File: config.mk
export PLATFORM = ihp-sg13g2
export DESIGN_NAME = alu_issue_unit
export DESIGN_NICKNAME = d
export VERILOG_FILES = /design/src/rtl/alu_issue_unit_pkg.sv /design/src/rtl/alu_issue_unit_op_fifo.sv /design/src/rtl/alu_issue_unit.sv
export SDC_FILE = /design/constraint.sdc
export NUM_CORES = 1
export LEC_CHECK = 0
export BUFFER_PORTS_ARGS = -buffer_cell sg13g2_buf_2
export CAP_MARGIN = 15
export CORE_UTILIZATION = 45
export CTS_CLUSTER_SIZE = 6
export DETAILED_ROUTE_END_ITERATION = 6
export PLACE_DENSITY = 0.67
export SYNTH_ARGS = -nofsm -noshare
export SYNTH_HDL_FRONTEND = slang
export SYNTH_SLANG_ARGS = --single-unit
export TNS_END_PERCENT = 10
File: constraint.sdc
create_clock -name clk_i -period 1.6 [get_ports clk_i]
set_clock_uncertainty 0.15 [all_clocks]
set_input_delay 0.08 -clock clk_i [delete_from_list [all_inputs] [get_ports clk_i]]
set_output_delay 0.08 -clock clk_i [all_outputs]
set_load 0.02 [all_outputs]
File: src/rtl/alu_issue_unit_pkg.sv
// rtl/alu_issue_unit_pkg.sv - opcodes, FSM states and flag layout for the ALU issue unit
package alu_issue_unit_pkg;

   localparam logic [1:0] OP_ADD = 2'b00;
   localparam logic [1:0] OP_SUB = 2'b01;
   localparam logic [1:0] OP_CMP = 2'b10;
   localparam logic [1:0] OP_AND = 2'b11;

   localparam int FLAG_EQ = 2;
   localparam int FLAG_GT = 1;
   localparam int FLAG_LT = 0;

   typedef enum logic [1:0] {
      ST_IDLE    = 2'd0,
      ST_SETTLE  = 2'd1,
      ST_CAPTURE = 2'd2
   } state_e;

   function automatic logic [2:0] pack_flags(input logic eq, input logic gt, input logic lt);
      logic [2:0] f;
      f          = 3'b000;
      f[FLAG_EQ] = eq;
      f[FLAG_GT] = gt;
      f[FLAG_LT] = lt;
      return f;
   endfunction

endpackage

File: src/rtl/alu_issue_unit_op_fifo.sv
// rtl/alu_issue_unit_op_fifo.sv - synchronous op FIFO, registered flags, no push/pop bypass
module alu_issue_unit_op_fifo #(
   parameter int WIDTH = 10,
   parameter int DEPTH = 4
) (
   input  logic             clk_i,
   input  logic             rst_ni,
   input  logic             push_i,
   input  logic [WIDTH-1:0] wdata_i,
   input  logic             pop_i,
   output logic [WIDTH-1:0] rdata_o,
   output logic             full_o,
   output logic             empty_o
);

   localparam int PTR_W = (DEPTH > 1) ? $clog2(DEPTH) : 1;
   localparam logic [PTR_W-1:0] PTR_ONE  = 1;
   localparam logic [PTR_W:0]   CNT_ONE  = 1;
   localparam logic [PTR_W:0]   CNT_FULL = (PTR_W+1)'(DEPTH);

   logic [WIDTH-1:0] mem_q [DEPTH];
   logic [PTR_W-1:0] wptr_q, rptr_q;
   logic [PTR_W:0]   count_q;
   logic             do_push, do_pop;

   assign full_o  = (count_q == CNT_FULL);
   assign empty_o = (count_q == '0);
   assign do_push = push_i && !full_o;
   assign do_pop  = pop_i && !empty_o;
   assign rdata_o = mem_q[rptr_q];

   always_ff @(posedge clk_i) begin
      if (do_push) begin
         mem_q[wptr_q] <= wdata_i;
      end
   end

   // DEPTH is a power of two, so pointers wrap by natural overflow
   always_ff @(posedge clk_i or negedge rst_ni) begin
      if (!rst_ni) begin
         wptr_q  <= '0;
         rptr_q  <= '0;
         count_q <= '0;
      end else begin
         if (do_push) wptr_q <= wptr_q + PTR_ONE;
         if (do_pop)  rptr_q <= rptr_q + PTR_ONE;
         if (do_push && !do_pop)      count_q <= count_q + CNT_ONE;
         else if (do_pop && !do_push) count_q <= count_q - CNT_ONE;
      end
   end

endmodule

File: src/rtl/alu_issue_unit.sv
// rtl/alu_issue_unit.sv - registered issue/capture stage around a combinational 4-bit ALU
module alu_issue_unit
   import alu_issue_unit_pkg::*;
#(
   parameter int DATA_W        = 4,
   parameter int DEPTH         = 4,
   parameter int SETTLE_CYCLES = 1
) (
   input  logic              clk_i,
   input  logic              rst_ni,
   input  logic              in_valid_i,
   output logic              in_ready_o,
   input  logic [1:0]        in_op_i,
   input  logic [DATA_W-1:0] in_a_i,
   input  logic [DATA_W-1:0] in_b_i,
   output logic              alu_s0_o,
   output logic              alu_s1_o,
   output logic [DATA_W-1:0] alu_a_o,
   output logic [DATA_W-1:0] alu_b_o,
   input  logic [DATA_W:0]   alu_sum_i,
   input  logic              alu_eq_i,
   input  logic              alu_gt_i,
   input  logic              alu_lt_i,
   input  logic [DATA_W-1:0] alu_and_i,
   output logic              out_valid_o,
   input  logic              out_ready_i,
   output logic [1:0]        out_op_o,
   output logic [DATA_W:0]   out_data_o,
   output logic [2:0]        out_flags_o
);

   localparam int ENTRY_W = 2 + 2*DATA_W;
   localparam int CNT_W   = (SETTLE_CYCLES > 1) ? $clog2(SETTLE_CYCLES) : 1;
   localparam logic [CNT_W-1:0] CNT_INIT = CNT_W'(SETTLE_CYCLES - 1);
   localparam logic [CNT_W-1:0] CNT_ONE  = 1;

   state_e              state_q, state_d;
   logic [CNT_W-1:0]    cnt_q, cnt_d;
   logic [1:0]          op_q, op_d;
   logic [DATA_W-1:0]   a_q, a_d, b_q, b_d;
   logic                out_valid_q, out_valid_d;
   logic [1:0]          out_op_q, out_op_d;
   logic [DATA_W:0]     out_data_q, out_data_d;
   logic [2:0]          out_flags_q, out_flags_d;

   logic                fifo_full, fifo_empty, fifo_pop, load_alu;
   logic [ENTRY_W-1:0]  fifo_rdata;
   logic [DATA_W:0]     res_data;
   logic [2:0]          res_flags;

   alu_issue_unit_op_fifo #(
      .WIDTH (ENTRY_W),
      .DEPTH (DEPTH)
   ) u_fifo (
      .clk_i   (clk_i),
      .rst_ni  (rst_ni),
      .push_i  (in_valid_i),
      .wdata_i ({in_op_i, in_a_i, in_b_i}),
      .pop_i   (fifo_pop),
      .rdata_o (fifo_rdata),
      .full_o  (fifo_full),
      .empty_o (fifo_empty)
   );

   assign in_ready_o  = !fifo_full;
   assign alu_s0_o    = op_q[0];
   assign alu_s1_o    = op_q[1];
   assign alu_a_o     = a_q;
   assign alu_b_o     = b_q;
   assign out_valid_o = out_valid_q;
   assign out_op_o    = out_op_q;
   assign out_data_o  = out_data_q;
   assign out_flags_o = out_flags_q;

   always_comb begin
      res_data  = '0;
      res_flags = 3'b000;
      case (op_q)
         OP_ADD, OP_SUB: res_data  = alu_sum_i;
         OP_CMP:         res_flags = pack_flags(alu_eq_i, alu_gt_i, alu_lt_i);
         OP_AND:         res_data  = {1'b0, alu_and_i};
         default:        res_data  = '0;
      endcase
   end

   always_comb begin
      state_d     = state_q;
      cnt_d       = cnt_q;
      op_d        = op_q;
      a_d         = a_q;
      b_d         = b_q;
      out_valid_d = out_valid_q && !out_ready_i;
      out_op_d    = out_op_q;
      out_data_d  = out_data_q;
      out_flags_d = out_flags_q;
      load_alu    = 1'b0;
      fifo_pop    = 1'b0;

      case (state_q)
         ST_IDLE: begin
            if (!fifo_empty) begin
               load_alu = 1'b1;
               state_d  = ST_SETTLE;
            end
         end
         ST_SETTLE: begin
            if (cnt_q == '0) state_d = ST_CAPTURE;
            else             cnt_d   = cnt_q - CNT_ONE;
         end
         ST_CAPTURE: begin
            // a held result must be taken before it can be overwritten
            if (!(out_valid_q && !out_ready_i)) begin
               out_valid_d = 1'b1;
               out_op_d    = op_q;
               out_data_d  = res_data;
               out_flags_d = res_flags;
               if (!fifo_empty) begin
                  load_alu = 1'b1;
                  state_d  = ST_SETTLE;
               end else begin
                  state_d  = ST_IDLE;
               end
            end
         end
         default: state_d = ST_IDLE;
      endcase

      if (load_alu) begin
         fifo_pop = 1'b1;
         op_d     = fifo_rdata[ENTRY_W-1 -: 2];
         a_d      = fifo_rdata[2*DATA_W-1 -: DATA_W];
         b_d      = fifo_rdata[DATA_W-1:0];
         cnt_d    = CNT_INIT;
      end
   end

   always_ff @(posedge clk_i or negedge rst_ni) begin
      if (!rst_ni) begin
         state_q     <= ST_IDLE;
         cnt_q       <= '0;
         op_q        <= '0;
         a_q         <= '0;
         b_q         <= '0;
         out_valid_q <= 1'b0;
         out_op_q    <= '0;
         out_data_q  <= '0;
         out_flags_q <= '0;
      end else begin
         state_q     <= state_d;
         cnt_q       <= cnt_d;
         op_q        <= op_d;
         a_q         <= a_d;
         b_q         <= b_d;
         out_valid_q <= out_valid_d;
         out_op_q    <= out_op_d;
         out_data_q  <= out_data_d;
         out_flags_q <= out_flags_d;
      end
   end

endmodule

==> results of run 1 <==
-- sequential cells by signal, summed over array words and instances, names as in the netlist, 2 cells and up --
signal / cells
alu_b_o: 4
out_op_o: 2
u_fifo.mem_q: 40
out_flags_o: 3
u_fifo.count_q: 3
state_q: 2
op_q: 2
out_data_o: 5
u_fifo.rptr_q: 2
u_fifo.wptr_q: 2
alu_a_o: 4
-- how the worst min path moves through the flow --
stage | start | to | slack [ps]
detailed placement | out_ready_i | out_valid_o | 100
CTS | out_ready_i | out_valid_o | 110
floorplan | out_ready_i | out_valid_o | 4
global placement | out_ready_i | out_valid_o | 80
finish | out_ready_i | out_valid_o | 120
global route | out_ready_i | out_valid_o | 110
-- through the flow --
step                utilization  cell area [µm²]  hold slack (ps)  std cells  setup slack, ps
finish                    0.591             7190              122        363              259
global route              0.591             7190              114        363              162
CTS                       0.591             7190              108        363              253
detailed placement        0.521             6330              100        311              276
global placement          0.521             6330             80.5        311              282
floorplan                     -             5860             3.82        257              398
-- timing repair --
item,CTS,global route
gates resized for setup,0,0
endpoints found under the setup margin,0,0
hold buffers,25,0
hold endpoints to repair,61,0
-- per-layer routing --
layer   vias up  GRT usage
Metal5        -          0
Metal4        0          0
Metal1     1092          -
Metal3        8      0.106
Metal2      892      0.151
-- cells by family after synthesis --
family | after synthesis | share of synthesized area
compound gates | 25 | 0.0478
xor+xnor | 4 | 0.0104
buf+inv | 23 | 0.0319
flops | 70 | 0.614
mux | 63 | 0.241
other cells | 1 | 0.00130
simple gates | 32 | 0.0530
-- layout make-up --
type                       count  area [µm²]  share of cell area
sequential                    70        3430               0.477
inverter                      13        70.8             0.00985
clock inverter                10        54.4             0.00757
tie                           40         290              0.0404
timing repair buffer          89         983               0.137
clock buffer                  17         392              0.0545
multi-input combinational    124        1970               0.274
-- worst max-delay path, delay by kind of cell, from the launching register on --
| kind | cells | cell delay [ps] |
|---|---|---|
| compound gates | 1 | 120 |
| buf+inv | 1 | 220 |
| flops | 1 | 230 |
| mux | 1 | 160 |
| simple gates | 2 | 340 |
-- placed cells by master, fill, tap and decap left out, types with 2 or more instances in the layout --
cell           netlist  final
a221oi_1             2      2
tiehi                1     40
xnor2_1              4      4
a22oi_1              4      4
o21ai_1              6      6
nand3b_1             2      2
dlygate4sd3_1        0     25
inv_1               13     23
dfrbpq_1            70     70
buf_1                2     11
a21oi_1              8      8
nor2b_1              2      2
buf_2                6     52
nor2_1               8      8
nand2_1              4      4
a21oi_2              2      2
nand3_1              6      6
nor3_1               2      2
and2_1               2      2
buf_8                1     17
a21o_1               3      3
mux2_2               2      2
mux2_1              51     51
mux4_1              10     10
-- where the power goes --
group / switching, mW / internal [mW]
sequential: 0.364 / 3.61
clock: 0.481 / 0.771
combinational: 0.843 / 1.26
==> flow_summary.toml, run 1 <==
[status]
status = "finished with violations"
violations = "max-fanout violations"

[floorplanning]
die_w_um = 146
core_um2 = 12200
rows = 29
io_pins = 48
dieArea_um2 = 21400
fp.dieH_um = 146
taps = 0
start_util = 0.459

[cells_and_area]
n_antenna_cell = 0
fin_nets = 381
final_layout_size_suffix_gt1_frac = 0.212
fillers = 591
syn_to_final_growth_pct = 28.8

[sta]
setup_viol = 0
max_slew.worst_pin.slew_ps = 254
period_needed_ps = 1340
drv_fanout = 1
slew_headroom = 0.899
fmax_mhz = 746
finalCritPeriodShare = 0.838
hold_viol_final = 0
drv_slew = 0
rsz0062_at_grt = "false"
finalSetupTns_ps = 0

[detailed_routing]
wl_metal3_mm = 4.38
dr.pass1.iters = 4
wl_metal2_mm = 4.70
drc_errors = 0
vias = 1992
ant_nets = 0
routed_wl_mm = 9.11
drtIter0Drc = 71
wl_per_cell_um = 25.1
via_per_inst = 5.49
dr.max_layer_used = "Metal4"
metal4_length_um = 37

[pwr]
ir_drop_v = 0.00593
p_leak_nw = 367
power.density_nw_per_um2 = 1020
finalPower_mw = 7.33

[cts]
clockBufferDepth = 2
htree_levels = 4
cts_buffers = 17
cts.sink_count = 70
clkTransAtPathRegs_ps = 30
clk_latency_ps = 330
cts_tree = "done"
root_buffer = "buf_4"
cts_setup_buffers = 0

[critical_path]
cp-end-kind = "register"
reg2reg_slack_ps = 260
slowest_stage = "nand3_1"
path_cells = "nor2_2, a21oi_2, nand3_1, buf_2, mux2_1"
cp.arrival_ps = 1410
critPathMaxStageDelay_ps = 260
crit_fanout = 7
worst_setup_path_start_kind = "register"
path_class = "register to register"
r2r_cells = 5
crit_start = "u_fifo.count_q[1]"
critPathRequiredTime_ps = 1670
endpoint = "u_fifo.mem_q[2][2]"
worstReg2RegEnd = "u_fifo.mem_q[2][2]"
rr_startpoint = "u_fifo.count_q[1]"

[synth]
synthDistinctLibCells = 30
synthTopCellsByArea = "dfrbpq_1, mux2_1, mux4_1"
yosysTopAreaCell = "dfrbpq_1"
syn_area_um2 = 5580
syn_area_per_cell_um2 = 25.6
synthCells = 218
synth_commonest_cells = "dfrbpq_1, mux2_1, inv_1"
synth_ff_type = "dfrbpq_1"
ys_ff_latch = 70
synth.most_common_cell = "dfrbpq_1"
yosysSeqAreaShare = 0.614
yosysTopAreaCellShare = 0.614
yosys_warnings = 1

[worst_hold_path]
min_path_cells = 3
worstHoldPathType = "input pin to register"

[global_route]
first_global_vias = 2329
grt_pass1_wl_mm = 14.8
gr-total-overflow = 0
grt.total_usage = 0.0629
grt_max_degree = 17
grt_antenna_before_repair = 0

[place]
portBuffers = 47
place_congestion = 0.472
post-dp-hpwl_mm = 6.47

[job]
cap_violations = 0
Power figures use the tool's default switching activity.
==> run 2, diff against run 1 <==
clock period = 1.3 ns   (was 1.6 ns; I/O delays follow)
==> run 2 against run 1 <==
Net effect: the flow still finishes with violations (max-fanout violations); cell area grew 0.68%; clock power up 23%; wire length grew 2.4%; combinational power grew 27%; critical path depth decreased by 1; non-clock buffer count increased by 5; die area did not move; sequential power rose by 23%; power rose by 24%; critical path type unchanged; utilization grew 0.40 points.
==> flow_summary.toml, run 2 (synthesis gave the netlist of run 1 again) <==
[sta]
rsz0062_at_grt = "false"
fmax_mhz = 819
finalCritPeriodShare = 0.939
finalSetupTns_ps = 0
drv_fanout = 1
slew_headroom = 0.897
drv_slew = 0
setup_viol = 0
hold_viol_final = 0
max_slew.worst_pin.slew_ps = 257
period_needed_ps = 1220

[cts]
clockBufferDepth = 2
root_buffer = "buf_4"
cts_buffers = 17
cts.sink_count = 70
cts_tree = "done"
htree_levels = 4
cts_setup_buffers = 0
clk_latency_ps = 330
clkTransAtPathRegs_ps = 30

[pwr]
power.density_nw_per_um2 = 1260
ir_drop_v = 0.0237
p_leak_nw = 362

[worst_hold_path]
holdCritStartpoint = "out_ready_i"
hold_path_end = "out_valid_o"
worstHoldPathType = "input pin to register"
min_path_cells = 3

[critical_path]
cp-end-kind = "register"
crit_fanout = 5
worst_setup_path_start_kind = "register"
critPathRequiredTime_ps = 1360
path_class = "register to register"
r2r_cells = 4
cp.arrival_ps = 1280
worstReg2RegEnd = "out_data_o[1]"
rr_startpoint = "op_q[0]"
reg2reg_slack_ps = 80

[detailed_routing]
drc_errors = 0
vias = 2013
dr.pass1.iters = 4
wl_metal3_mm = 4.28
via_per_inst = 5.47
routed_wl_mm = 9.33
wl_metal2_mm = 4.84
wl_per_cell_um = 25.3
drtIter0Drc = 87
metal4_length_um = 207
ant_nets = 0

[cells_and_area]
n_antenna_cell = 0
registers.top_by_ff_count = "u_fifo.mem_q"
ff_latch_area_um2 = 3430
final_cell_mix = "dfrbpq_1, buf_2, mux2_1"
fillers = 605
syn_to_final_growth_pct = 29.6
final_cells = 368
layout_commonest_cell = "dfrbpq_1"
fin_nets = 386
final_layout_size_suffix_gt1_frac = 0.220
multi_input_comb_area_um2 = 1970
largest_register_ffs = 40

[global_route]
gr-usage-metal4 = 0
first_global_vias = 2197
grt.total_usage = 0.0635
grt_antenna_before_repair = 0
grt_pass1_wl_mm = 14.8
metal3_usage = 0.101
gr-total-overflow = 0
grt_max_degree = 17
use_metal2 = 0.160
top_usage_layer = "Metal2"

[floorplanning]
core_um2 = 12200
die_w_um = 146
taps = 0
fp.dieH_um = 146
io_pins = 48
rows = 29
start_util = 0.459
dieArea_um2 = 21400

[status]
status = "finished with violations"
violations = "max-fanout violations"

[place]
portBuffers = 47
post-dp-hpwl_mm = 6.63
place_congestion = 0.465
placed_cells = 316

[job]
cap_violations = 0
## run 2: stage by stage
step           cell area, µm²  power (mW)  hold slack (ps)   util  setup slack, ps
3_3_place_gp             6380        7.44             64.9  0.525              132
6_report                 7240        9.09             99.2  0.595             79.4
5_1_grt                  7240        9.56             88.5  0.595             3.05
2_1_floorplan            5860        6.75            -11.2      -             97.6
4_1_cts                  7230        9.17             93.0  0.595             69.2
3_5_place_dp             6380        7.49             68.8  0.525              104
## run 2: worst max-delay path, cell delays in order (launching register included)
cell and delay (ps):
dfrbpq_1 240, and2_2 160, a22oi_1 70, dlygate4sd3_1 400
a21oi_1 90
## run 2: worst max path at each step
stage,startpoint,endpoint,slack [ps]
5_1_grt,u_fifo.count_q[1],u_fifo.mem_q[1][8],3
3_5_place_dp,u_fifo.count_q[1],u_fifo.mem_q[0][7],100
6_report,op_q[0],out_data_o[1],80
2_1_floorplan,out_valid_o,op_q[1],100
4_1_cts,op_q[1],out_data_o[1],70
3_3_place_gp,u_fifo.count_q[1],u_fifo.mem_q[0][4],130
## run 2: what timing repair did
action,in CTS,in global routing
hold endpoints to repair,69,0
endpoints found under the setup margin,0,3
hold buffers,25,0
gates resized for setup,0,2
## run 2: layout make-up
type / instances / area share
Inverter: 13 / 0.00978
Sequential cell: 70 / 0.474
Tie cell: 40 / 0.0401
Clock buffer: 17 / 0.0542
Multi-Input combinational cell: 124 / 0.272
Timing Repair Buffer: 94 / 0.142
Clock inverter: 10 / 0.00752
## run 2: where the power goes
group / switching, mW / internal (mW)
logic: 1.09 / 1.60
registers: 0.422 / 4.45
clock network: 0.593 / 0.950
total: 2.10 / 6.99
## run 2: metal layers
| metal | up-vias | share of wire |
|---|---|---|
| Metal5 | - | 0 |
| Metal4 | 0 | 0.022 |
| Metal3 | 30 | 0.46 |
| Metal2 | 881 | 0.52 |
| Metal1 | 1102 | - |
==> run 3, diff against run 2 <==
PLACE_DENSITY = 0.69   (was 0.67)
SKIP_CTS_REPAIR_TIMING = 1   (was not set)
==> run 3 against run 2 <==
Net effect: the flow still finishes with violations (max-fanout violations); via count rose by 0.45%; critical path depth did not move; cell count did not move; power fell by 0.26%; worst hold slack improved by 0.99 ps; sequential share of layout area fell by 0.13 points; maximum frequency fell by 1.9%; register-to-register slack got worse by 20 ps; non-clock buffer count did not move; count of clock-buffer cells in the layout did not move; combinational power barely moved; sequential cell count did not move; largest cell class unchanged.
==> flow_summary.toml, run 3 (synthesis gave the netlist of run 1 again) <==
[cells_and_area]
layout_commonest_cell = "dfrbpq_1"
n_antenna_cell = 0
final_cell_mix = "dfrbpq_1, mux2_1, buf_2"
postLayoutCellArea_um2 = 7250
registers.top_by_ff_count = "u_fifo.mem_q"
fin_nets = 386
largest_register_ffs = 40
syn_to_final_growth_pct = 29.9
final_layout_size_suffix_gt1_frac = 0.215

[pwr]
ir_drop_v = 0.00681
p_leak_nw = 367
power.density_nw_per_um2 = 1250
finalPower_mw = 9.07

[global_route]
gr-total-overflow = 0
grt.total_usage = 0.0582
first_global_vias = 2108
grt_pass1_wl_mm = 13.6
grt_max_degree = 17
grt_antenna_before_repair = 0

[sta]
setup_viol = 0
worst_hold_slack_ps = 100
period_needed_ps = 1240
drv_slew = 0
max_slew.worst_pin.slew_ps = 240
finalSetupTns_ps = 0
hold_viol_final = 0
finalCritPeriodShare = 0.957
setup_ws_ps = 55.8
drv_fanout = 1
fmax_mhz = 804
slew_headroom = 0.904

[critical_path]
path_class = "register to register"
cp.arrival_ps = 1300
critPathMaxStageDelay_ps = 400
rr_startpoint = "op_q[1]"
reg2reg_slack_ps = 60
r2r_cells = 4
crit_fanout = 6
critPathRequiredTime_ps = 1350
worst_setup_path_start_kind = "register"
cp-end-kind = "register"
crit_start = "op_q[1]"
path_cells = "and2_1, a22oi_1, dlygate4sd3_1, a21oi_1"
worstReg2RegEnd = "out_data_o[3]"
slowest_stage = "dlygate4sd3_1"
endpoint = "out_data_o[3]"

[cts]
root_buffer = "buf_4"
clk_latency_ps = 330
htree_levels = 4
cts_tree = "done"
clkTransAtPathRegs_ps = 30
cts_buffers = 17
clockBufferDepth = 2
cts.sink_count = 70

[place]
dpl-instance-area_um2 = 6390
place_congestion = 0.485
portBuffers = 47
post-dp-hpwl_mm = 6.36
pre_cts_ws_ps = 66.0

[floorplanning]
fp.dieH_um = 146
io_pins = 48
core_um2 = 12200
dieArea_um2 = 21400
taps = 0
die_w_um = 146
rows = 29
start_util = 0.459

[detailed_routing]
ant_nets = 0
drtIter0Drc = 85
dr.pass1.iters = 4
wl_metal3_mm = 4.35
drc_errors = 0
routed_wl_mm = 8.86
metal4_length_um = 47
wl_per_cell_um = 24.1
via_per_inst = 5.49
wl_metal2_mm = 4.47
vias = 2022
dr.max_layer_used = "Metal4"

[job]
cap_violations = 0

[status]
violations = "max-fanout violations"
status = "finished with violations"

[worst_hold_path]
worstHoldPathType = "input pin to register"
holdCritStartpoint = "out_ready_i"
==> run 3: routing by layer <==
layer   vias to the layer above  track usage
Metal1                     1103            -
Metal2                      901        0.132
Metal3                       18        0.103
Metal4                        0            0
Metal5                        -            0
==> run 3: worst min-delay path by stage <==
stage,slack [ps],depth (start not counted),to
2_1_floorplan,-10,1,out_valid_o
3_3_place_gp,70,2,out_valid_o
3_5_place_dp,70,2,out_valid_o
4_1_cts,-280,2,out_valid_o
5_1_grt,90,3,out_valid_o
6_report,100,3,out_valid_o
==> run 3: per-stage QoR <==
| stage | std cells | util |
|---|---|---|
| after global placement | 316 | 0.526 |
| after floorplan | 257 | - |
| final | 368 | 0.597 |
| after detailed placement | 316 | 0.526 |
| after global routing | 368 | 0.597 |
| after CTS | 343 | 0.563 |
==> run 3: critical path: cells and delay by family, from the launching register on <==
kind                   cells  cell delay, ps
flip-flops                 1             250
AO/OA/AOI/OAI              2             160
buffers and inverters      1             400
AND/OR/NAND/NOR            1             160
==> run 3: layout make-up <==
class | count | area [µm²]
Fill cell | 576 | 4900
Inverter | 13 | 70.8
Timing Repair Buffer | 94 | 1050
Multi-Input combinational cell | 124 | 1970
Tie cell | 40 | 290
Clock inverter | 10 | 54.4
Clock buffer | 17 | 392
Sequential cell | 70 | 3430
==> run 3: where the power goes <==
group / total [mW] / switching, mW / internal (mW)
clock network: 1.54 / 0.590 / 0.949
registers: 4.89 / 0.442 / 4.44
logic: 2.65 / 1.03 / 1.61
total: 9.07 / 2.07 / 7.00
